**config.mk**
```make
export PLATFORM = ihp-sg13g2
export DESIGN_NAME = code_lock_fsm
export DESIGN_NICKNAME = d
export VERILOG_FILES = /design/src/rtl/code_lock_fsm.sv
export SDC_FILE = /design/constraint.sdc
export NUM_CORES = 1
export LEC_CHECK = 0
export BUFFER_PORTS_ARGS = -buffer_cell sg13g2_buf_2
export CORE_MARGIN = 20
export CORE_UTILIZATION = 50
export DETAILED_ROUTE_END_ITERATION = 8
export PLACE_DENSITY = 0.75
export SLEW_MARGIN = 30
export SYNTH_ARGS = -nofsm -noshare
export SYNTH_HDL_FRONTEND = slang
export SYNTH_SLANG_ARGS = --single-unit
```
**constraint.sdc**
```tcl
create_clock -name clk -period 1.55 [get_ports clk]
set_clock_uncertainty 0.1 [all_clocks]
set_input_delay 0.0775 -clock clk [delete_from_list [all_inputs] [get_ports clk]]
set_output_delay 0.0775 -clock clk [all_outputs]
set_load 0.02 [all_outputs]
```
**src/rtl/code_lock_fsm.sv**
```systemverilog
// Keypad code lock: edge-detected key entry, code check, pass/fail hold and failure lockout.
// Define CODE_PROG_EN to make the stored code reprogrammable (enter pressed while in PASS).
module code_lock_fsm #(
    parameter int unsigned           CODE_LEN    = 4,
    parameter logic [CODE_LEN*4-1:0] PWD         = 16'h2702,
    parameter int unsigned           MAX_FAIL    = 3,
    parameter int unsigned           LOCK_CYCLES = 1024
) (
    input  logic                  clk,
    input  logic                  rst,
    input  logic [3:0]            key_value,
    input  logic                  key_enable,
    output logic [CODE_LEN*4-1:0] digits,
    output logic [3:0]            entry_count,
    output logic                  Tout,
    output logic                  Fout,
    output logic                  locked_out,
    output logic [3:0]            fail_count
);

    localparam int unsigned       W        = CODE_LEN * 4;
    localparam int unsigned       TimerW   = $clog2(LOCK_CYCLES + 1);
    localparam logic [3:0]        CodeLenC = 4'(CODE_LEN);
    localparam logic [3:0]        MaxFailC = 4'(MAX_FAIL);
    localparam logic [TimerW-1:0] LockLoad = TimerW'(LOCK_CYCLES - 1);

    typedef enum logic [2:0] {
        StIdle    = 3'd0,
        StEntry   = 3'd1,
        StCheck   = 3'd2,
        StPass    = 3'd3,
        StFail    = 3'd4,
        StLockout = 3'd5,
        StProg    = 3'd6
    } state_e;

    state_e            state_q, state_d;
    logic [W-1:0]      digits_q, digits_d, entry_digits, code_cur;
    logic [3:0]        count_q, count_d, entry_cnt;
    logic [3:0]        fails_q, fails_d;
    logic              tout_q, tout_d, fout_q, fout_d, lock_q, lock_d;
    logic [TimerW-1:0] timer_q, timer_d;
    logic              key_q, armed_q;
    logic              press, is_digit, is_clear, is_enter, is_action, buf_full;

`ifdef CODE_PROG_EN
    logic [W-1:0] code_q, code_d;
    assign code_cur = code_q;
`else
    assign code_cur = PWD;
`endif

    // armed_q masks the first cycle after reset so a key held through reset is not a press
    assign press     = key_enable & ~key_q & armed_q;
    assign is_digit  = key_value <= 4'd9;
    assign is_clear  = key_value == 4'd10;
    assign is_enter  = key_value == 4'd11;
    assign is_action = key_value <= 4'd11;
    assign buf_full  = count_q == CodeLenC;

    always_ff @(posedge clk or negedge rst) begin
        if (!rst) begin
            state_q  <= StIdle;
            digits_q <= '0;
            count_q  <= '0;
            fails_q  <= '0;
            tout_q   <= 1'b0;
            fout_q   <= 1'b0;
            lock_q   <= 1'b0;
            timer_q  <= '0;
            key_q    <= 1'b0;
            armed_q  <= 1'b0;
`ifdef CODE_PROG_EN
            code_q   <= PWD;
`endif
        end else begin
            state_q  <= state_d;
            digits_q <= digits_d;
            count_q  <= count_d;
            fails_q  <= fails_d;
            tout_q   <= tout_d;
            fout_q   <= fout_d;
            lock_q   <= lock_d;
            timer_q  <= timer_d;
            key_q    <= key_enable;
            armed_q  <= 1'b1;
`ifdef CODE_PROG_EN
            code_q   <= code_d;
`endif
        end
    end

    always_comb begin
        state_d  = state_q;
        digits_d = digits_q;
        count_d  = count_q;
        fails_d  = fails_q;
        tout_d   = tout_q;
        fout_d   = fout_q;
        lock_d   = lock_q;
        timer_d  = timer_q;
`ifdef CODE_PROG_EN
        code_d   = code_q;
`endif

        // Buffer edits shared by entry and programming modes
        entry_digits = digits_q;
        entry_cnt    = count_q;
        if (press && is_digit && !buf_full) begin
            for (int i = 0; i < int'(CODE_LEN); i++) begin
                if (count_q == 4'(i)) entry_digits[i*4 +: 4] = key_value;
            end
            entry_cnt = count_q + 4'd1;
        end else if (press && is_clear) begin
            entry_digits = '0;
            entry_cnt    = '0;
        end

        case (state_q)
            StIdle, StEntry: begin
                digits_d = entry_digits;
                count_d  = entry_cnt;
                if (press && is_enter && buf_full) state_d = StCheck;
                else state_d = (entry_cnt == 4'd0) ? StIdle : StEntry;
            end
            StCheck: begin
                if (digits_q == code_cur) begin
                    tout_d  = 1'b1;
                    fout_d  = 1'b0;
                    fails_d = '0;
                    state_d = StPass;
                end else if (({1'b0, fails_q} + 5'd1) < {1'b0, MaxFailC}) begin
                    tout_d  = 1'b0;
                    fout_d  = 1'b1;
                    fails_d = fails_q + 4'd1;
                    state_d = StFail;
                end else begin
                    tout_d  = 1'b0;
                    fout_d  = 1'b1;
                    fails_d = MaxFailC;
                    lock_d  = 1'b1;
                    timer_d = LockLoad;
                    state_d = StLockout;
                end
            end
            StPass, StFail: begin
                if (press && is_action) begin
                    digits_d = '0;
                    count_d  = '0;
`ifdef CODE_PROG_EN
                    if (state_q == StPass && is_enter) begin
                        state_d = StProg;
                    end else begin
                        tout_d  = 1'b0;
                        fout_d  = 1'b0;
                        state_d = StIdle;
                    end
`else
                    tout_d  = 1'b0;
                    fout_d  = 1'b0;
                    state_d = StIdle;
`endif
                end
            end
            StLockout: begin
                if (timer_q == '0) begin
                    lock_d   = 1'b0;
                    fout_d   = 1'b0;
                    fails_d  = '0;
                    digits_d = '0;
                    count_d  = '0;
                    state_d  = StIdle;
                end else begin
                    timer_d = timer_q - 1'b1;
                end
            end
`ifdef CODE_PROG_EN
            StProg: begin
                digits_d = entry_digits;
                count_d  = entry_cnt;
                if (press && is_enter && buf_full) begin
                    code_d   = digits_q;
                    tout_d   = 1'b0;
                    digits_d = '0;
                    count_d  = '0;
                    state_d  = StIdle;
                end
            end
`endif
            default: begin
                state_d  = StIdle;
                digits_d = '0;
                count_d  = '0;
                fails_d  = '0;
                tout_d   = 1'b0;
                fout_d   = 1'b0;
                lock_d   = 1'b0;
                timer_d  = '0;
            end
        endcase
    end

    always_comb begin
        digits      = digits_q;
        entry_count = count_q;
        Tout        = tout_q;
        Fout        = fout_q;
        locked_out  = lock_q;
        fail_count  = fails_q;
    end

endmodule

```
==> metrics.txt, run 1 <==
status complete, but fails checks; failing checks negative setup slack; Layout Nets 346; max-fanout violation count 0; CTS HTree Levels 3; HP Class input pin to flop; wire length on Metal2 4.10 mm; I/O Buffers 31; Global Route Usage Sum 6.31%; Peak VDD IR 4.97 mV; Rows 23; maximum clock path buffer count 2; mux share of post-synthesis cell area 3.59%; Hold Crit Depth 3; XOR/XNOR share of the synthesized area 0.355%; startpoint types input pin; period utilisation layout 100%; DR iter-0 viols 193; Die ar. 17000 um^2; mapped cell area 4090 um^2; setup ws final -0.00340 ns; synth warn 1; gpl congestion 0.526; Die Span X 130 um; final std cells w/o fill 344; worst reg-to-reg path cell count 6; Routed WL per cell 22.8 um; Avg Synthesized Cell Area 15.5 um^2; initial antenna violation count 0; slew margin rel. 86.2%; Metal4 wire length 138 um; Final Hold Slack 0.0655 ns; utilization after layout 61.7%; Crit Path Class input pin to flop; CTS clock-pin slew for the worst setup and hold paths 0.04 ns; Syn-to-layout area delta 18.3%; vias in the first global route 2093; placed insts 313; most frequent cells in the layout buf_1 (41), dfrbpq_1 (37), o21ai_1 (33), buf_2 (32), inv_1 (26); area share of and/or/nand/nor cells after synthesis 23.2%; FF+latch count, synth 41; share of cells above drive strength 1 16.3%; via count 2132; highest routing layer actually used Metal5; CTS tree done; Fmax 644 MHz; # Taps 0; I/O pin cnt 34; core box area 7850 um^2; final wirelength 7.86 mm; number of iterations in the first detailed-routing pass 4; unrepaired setup endpoints after global routing true; Tot Pwr 2.76 mW; Crit Path Max Fanout 6; Root Driver buf_4; Final Hold Vio Count 0; Worst Tran Pin Value 0.346 ns; PD cells 570 nW/um^2; clock sinks 41; maxcap violations 0; wire length on Metal3 3.61 mm; clock insertion delay at the later pin of the skew report 0.23 ns; Vias per Instance 6.20; Tmin final 1.55 ns; Arrival @ worst endpoint 1.56 ns; post-synthesis compound-gate area fraction 17.3%; drc violations 0; count of cell types in the netlist 34; main combinational cell family by area after synthesis simple AND/OR/NAND/NOR gates; Post-DRT Antenna Nets 0; pin count of the biggest net entering global routing 9; ys flop type dfrbpq_1; Fin Setup TNS -0.00747 ns; Final Max Slew Viols 0; setup violators final 4; commonest non-fill, non-tap cell in the layout buf_1; Setup crit end kind flop; first-pass GRT wire length 12.2 mm; sequential element share of the synthesized area 49.1%; Leak 214 nW; Die H 130 um; ant diodes 0; post-DP HPWL 5.81 mm; Initial Utilization 52.2%; TritonCTS Buffers 9; Overflow after GRT 0; Mapped Cells 264; Critical Path RT 1.56 ns
## logic make-up after synthesis
group,after synthesis
AND/OR/NAND/NOR,104
AO/OA/AOI/OAI,73
flip-flops,41
buffers and inverters,35
multiplexers,8
other,2
XOR/XNOR,1
## worst max-delay path, stage by stage
cell	delay [ns]
dlygate4sd3_1	0.38
buf_2	0.11
buf_1	0.11
a21o_1	0.17
a21oi_1	0.19
nand3_1	0.19
or2_2	0.21
mux2_1	0.14
## cells in the mapped netlist, types with 2 or more instances
master    count  share of area, %
nand4_1       3              0.80
nand2_1      17               3.0
and2_1        8               1.8
a21oi_1      24               5.3
a221oi_1      2              0.71
nand3b_1      2              0.62
or4_1         3               1.1
inv_1        19               2.5
nor2b_1       8               1.8
and4_1        2              0.71
nand3_1       7               1.6
nor2_1       20               3.5
o21ai_1      33               7.3
nand2b_1     10               2.2
buf_2         3              0.67
mux2_1        7               3.1
or2_1         4              0.89
dfrbpq_1     41                49
nor4_1        7               1.9
buf_1        11               2.0
a21o_1        3              0.93
a22oi_1      10               2.7
nor3_1        9               2.0
## routing by layer
layer	up-vias	GRT usage, %
Metal2	988	15.3
Metal4	2	0
Metal5	-	0
Metal3	40	10.5
Metal1	1102	-
## what timing repair did
action                                 4_1_cts  5_1_grt
setup endpoints to repair                    0       24
setup buffers                                0       10
resized for setup                            0       11
hold buffers                                 5        0
endpoints found under the hold margin       11        0
## path summary, 6_finish.rpt
check,from,end,slack [ns]
max,key_value[2],digits[8],-0.003
min,key_value[3],digits[11],0.07
max reg2reg,timer_q[0],digits[8],0.03
min reg2reg,timer_q[10],timer_q[10],0.18
max in group asynchronous,rst,timer_q[3],0.49
min in group asynchronous,rst,digits[7],0.31
## flip-flops by register name, summed over array words and instances, names as in the netlist
name	cells
Tout	1
timer_q	11
key_q	1
locked_out	1
state_q	3
fail_count	2
digits	16
Fout	1
entry_count	4
armed_q	1
## where the power goes
| group | switching [mW] | internal [mW] | total [mW] |
|---|---|---|---|
| sequential | 0.0941 | 1.64 | 1.73 |
| combinational | 0.314 | 0.226 | 0.540 |
| clock | 0.258 | 0.227 | 0.485 |
| total | 0.666 | 2.09 | 2.76 |
## layout make-up
type | instances | area [um^2]
clock buffers | 9 | 131
clock inverters | 7 | 38.1
fillers | 410 | 3000
inverters | 19 | 103
multi-input cells | 186 | 1850
flip-flops and latches | 41 | 2020
tie cells | 3 | 21.8
repair buffers | 79 | 684
## per-stage QoR
step	instance area (um^2)	setup slack [ns]
2_1_floorplan	4100	0.106
3_3_place_gp	4480	0.114
3_5_place_dp	4480	0.0465
4_1_cts	4730	0.0211
5_1_grt	4840	-0.0414
6_report	4840	-0.00340
No activity file was read; power rests on OpenSTA's default activity.
==> run 2, diff against run 1 <==
--- a/config.mk
+++ b/config.mk
@@ -9,7 +9,8 @@
 export CORE_MARGIN = 20
 export CORE_UTILIZATION = 50
 export DETAILED_ROUTE_END_ITERATION = 8
-export PLACE_DENSITY = 0.75
+export HOLD_SLACK_MARGIN = 0.12
+export PLACE_DENSITY = 0.72
 export SLEW_MARGIN = 30
 export SYNTH_ARGS = -nofsm -noshare
 export SYNTH_HDL_FRONTEND = slang
==> constraint.sdc (replaced) <==
create_clock -name clk -period 1.95 [get_ports clk]
set_clock_uncertainty 0.1 [all_clocks]
set_input_delay 0.0975 -clock clk [delete_from_list [all_inputs] [get_ports clk]]
set_output_delay 0.0975 -clock clk [all_outputs]
set_load 0.02 [all_outputs]
==> metrics.txt, run 2 (synthesized netlist as in run 1, its figures left out) <==
Critical Path RT 1.96 ns; Fin Setup TNS 0 ns; gpl congestion 0.525; via count 2012; DR iter-0 viols 112; Final Max Slew Viols 0; max-fanout violation count 0; maximum clock path buffer count 2; Worst Hold Path EP digits[2]; clock sinks 41; FILL cells 463; startpoint types input pin; PD cells 464 nW/um^2; Fmax 570 MHz; Tmin final 1.75 ns; status completed; # resized after CTS 0; Worst R2R End digits[9]; Reg2Reg Setup Slack 0.30 ns; TritonCTS Buffers 9; Hold Crit Depth 4; Routed WL per cell 23.6 um; final wirelength 7.71 mm; drc violations 0; maxcap violations 0; dpl cell area 4400 um^2; Syn-to-layout area delta 14.3%; Rows 23; CTS HTree Levels 3; unrepaired setup endpoints after global routing false; Root Driver buf_4; RR Startpoint timer_q[0]; # Taps 0; share of cells above drive strength 1 13.8%; Hold Crit Start key_value[2]; Arrival @ worst endpoint 1.76 ns; clock insertion delay at the later pin of the skew report 0.23 ns; I/O pin cnt 34; pin count of the biggest net entering global routing 9; Peak VDD IR 3.08 mV; commonest non-fill, non-tap cell in the layout dfrbpq_1; Post-DRT Antenna Nets 0; first-pass GRT wire length 12.2 mm; Die Span X 130 um; Global Route Usage Sum 6.29%; Die ar. 17000 um^2; Layout Nets 329; CTS clock-pin slew for the worst setup and hold paths 0.04 ns; initial antenna violation count 0; CTS tree done; Leak 213 nW; Overflow after GRT 0; Setup crit end kind flop; Final Hold Slack 0.146 ns; core box area 7850 um^2; number of iterations in the first detailed-routing pass 4; Crit Path Class input pin to flop; ant diodes 0; Die H 130 um; setup violators final 0; Initial Utilization 52.2%; max reg flops 16; fin area 4680 um^2; most frequent cells in the layout dfrbpq_1 (41), o21ai_1 (33), buf_2 (32), inv_1 (26), buf_1 (25); period utilisation layout 90.0%; I/O Buffers 31; HP Class input pin to flop; post-DP HPWL 5.92 mm; Crit Path Max Fanout 7; Worst Tran Pin Value 0.411 ns; Final Hold Vio Count 0; Vias per Instance 6.15; worst reg-to-reg path cell count 6; slew margin rel. 83.6%; vias in the first global route 2010
## run 2: per-stage QoR
step	setup WS [ns]	utilization (%)	power (mW)	cells
after floorplan	0.506	-	1.64	265
after global placement	0.270	56.1	1.80	303
after detailed placement	0.179	56.1	1.81	303
after CTS	0.157	59.3	2.18	324
after global routing	0.108	59.6	2.26	327
final	0.196	59.6	2.17	327
## run 2: critical path, stage by stage
cell,delay [ns]
dlygate4sd3_1,0.36
buf_2,0.12
o21ai_1,0.20
nor2b_1,0.19
nand2_1,0.19
nor4_1,0.39
a22oi_1,0.16
inv_1,0.05
## run 2: what timing repair did
action	in CTS	in global routing
setup endpoints to repair	0	3
endpoints found under the hold margin	14	0
setup buffers	0	3
hold buffers	5	0
## run 2: cell type report
cell class / count / area [um^2] / share of cell area (%)
inverters: 19 / 103 / 2.21
repair buffers: 62 / 553 / 11.8
multi-input cells: 186 / 1820 / 38.9
clock inverters: 7 / 38.1 / 0.815
flip-flops and latches: 41 / 2010 / 43.0
clock buffers: 9 / 131 / 2.79
tie cells: 3 / 21.8 / 0.466
## run 2: worst max path at each step
stage | slack (ns) | from | end | cells after the start
floorplan | 0.51 | timer_q[0] | timer_q[0] | 7
global placement | 0.27 | timer_q[0] | timer_q[5] | 7
detailed placement | 0.18 | timer_q[0] | timer_q[5] | 7
CTS | 0.16 | timer_q[0] | timer_q[5] | 7
global route | 0.11 | key_enable | digits[9] | 8
finish | 0.20 | key_value[1] | digits[12] | 8
## run 2: metal layers
layer | GRT usage, % | share of wire (%) | vias to the layer above | wire (um)
Metal4 | 0 | 2.1 | 0 | 163
Metal2 | 16.1 | 53 | 909 | 4080
Metal1 | - | - | 1068 | -
Metal3 | 9.83 | 45 | 35 | 3470
Metal5 | 0 | 0 | - | 0
## run 2: where the power goes
part | switching, mW | total (mW) | internal (mW)
logic | 0.251 | 0.426 | 0.175
clock network | 0.192 | 0.372 | 0.180
registers | 0.0693 | 1.37 | 1.30
total | 0.512 | 2.17 | 1.66
==> run 3, diff against run 2 <==
==> constraint.sdc (replaced) <==
create_clock -name clk -period 1.7 [get_ports clk]
set_clock_uncertainty 0.1 [all_clocks]
set_input_delay 0.085 -clock clk [delete_from_list [all_inputs] [get_ports clk]]
set_output_delay 0.085 -clock clk [all_outputs]
set_load 0.02 [all_outputs]
==> metrics.txt, run 3 (synthesized netlist as in run 1, its figures left out) <==
placed insts 306; FILL cells 435; via count 2055; Tmin final 1.65 ns; Initial Utilization 52.2%; Sw Pwr 603 uW; Overflow after GRT 0; clock sinks 41; HP Class input pin to flop; Layout Nets 335; CTS clock-pin slew for the worst setup and hold paths 0.05 ns; vias in the first global route 2107; Final Hold Slack 0.152 ns; slew margin rel. 85.4%; Int Pwr 1.90 mW; Final Hold Vio Count 0; max-fanout violation count 0; final std cells w/o fill 333; I/O pin cnt 34; drc violations 0; Peak VDD IR 5.51 mV; Die Span X 130 um; Crit Path Max Fanout 8; first-pass GRT wire length 12.7 mm; final wirelength 8.01 mm; maxcap violations 0; period utilisation layout 96.9%; post-DP HPWL 6.04 mm; CTS HTree Levels 3; Die ar. 17000 um^2; CTS tree done; combinational fraction of design power 19.7%; clock network power share 17.3%; setup ws final 0.0535 ns; Syn-to-layout area delta 16.1%; Vias per Instance 6.17; DR iter-0 viols 142; max reg flops 16; pin count of the biggest net entering global routing 9; ant diodes 0; Place WS 0.129 ns; Setup crit end kind flop; number of iterations in the first detailed-routing pass 4; PD cells 528 nW/um^2; Fmax 607 MHz; footprint of the multi-input gates 1840 um^2; Rows 23; I/O Buffers 31; Leak 214 nW; Final Max Slew Viols 0; Global Route Usage Sum 6.56%; storage element area 2010 um^2; utilization after layout 60.5%; gpl congestion 0.530; setup violators final 0; Crit Path Class input pin to flop; core box area 7850 um^2; # Taps 0; Arrival @ worst endpoint 1.66 ns; Die H 130 um; Worst Tran Pin Value 0.367 ns; Routed WL per cell 24.0 um; initial antenna violation count 0; sequential power share 63.0%; maximum clock path buffer count 2; clock insertion delay at the later pin of the skew report 0.23 ns; most frequent cells in the layout dfrbpq_1 (41), buf_2 (34), o21ai_1 (33), buf_1 (28), inv_1 (26); Sw Share 24.0%; status completed; commonest non-fill, non-tap cell in the layout dfrbpq_1; TritonCTS Buffers 9; Root Driver buf_4; Critical Path RT 1.71 ns; Post-DRT Antenna Nets 0; share of cells above drive strength 1 14.7%; startpoint types input pin
## run 3: cell types whose count changed in the layout (fill, tap and decap cells not counted), sizes merged
cell,change
buf,+5
dlygate4sd3,+1
## run 3: timing repair
action,in CTS,in global routing
hold buffers,6,0
setup buffers,0,5
gates resized for setup,0,2
endpoints found under the hold margin,18,0
endpoints found under the setup margin,0,11
## run 3: routing by layer
| layer | part of all wire, % | up-vias | global-route usage, % | wire, um |
|---|---|---|---|---|
| Metal2 | 51 | 933 | 16.3 | 4110 |
| Metal5 | 0 | - | 0 | 0 |
| Metal1 | - | 1085 | - | - |
| Metal3 | 46 | 37 | 10.7 | 3700 |
| Metal4 | 2.4 | 0 | 0 | 193 |
## run 3: power groups by stage
stage               sequential (mW)  clock [mW]  combinational (mW)
detailed placement             1.59           0               0.483
CTS                            1.58       0.446               0.494
global route                   1.59       0.488               0.539
floorplan                      1.65           0               0.234
global placement               1.59           0               0.483
finish                         1.58       0.435               0.494
## run 3: layout make-up
type | instances | area share [%]
flip-flops and latches | 41 | 42.3
multi-input cells | 186 | 38.7
repair buffers | 68 | 12.8
clock buffers | 9 | 2.75
inverters | 19 | 2.18
clock inverters | 7 | 0.802
tie cells | 3 | 0.458
## run 3: per-stage QoR
step                      cell area [um^2]  setup TNS [ns]  power [mW]
final                                 4750               0        2.51
after global routing                  4750        -0.00179        2.62
after CTS                             4700               0        2.52
after detailed placement              4430               0        2.08
after global placement                4430               0        2.07
after floorplan                       4100               0        1.88
## run 3: final timing paths
check	startpoint	endpoint	cells past startpoint	slack (ns)
worst max-delay path	key_value[2]	digits[11]	9	0.05
worst min-delay path	key_enable	state_q[0]	4	0.15
worst max register to register	timer_q[2]	timer_q[3]	7	0.11
worst min register to register	timer_q[10]	timer_q[10]	1	0.18
max in group asynchronous	rst	digits[14]	4	0.60
min in group asynchronous	rst	armed_q	2	0.38
## run 3: critical path, stage by stage
cell	delay (ns)
dlygate4sd3_1	0.36
buf_2	0.08
buf_1	0.15
nand3b_1	0.18
nor3_2	0.12
or4_1	0.15
nand3_1	0.14
or2_1	0.22
mux2_1	0.17
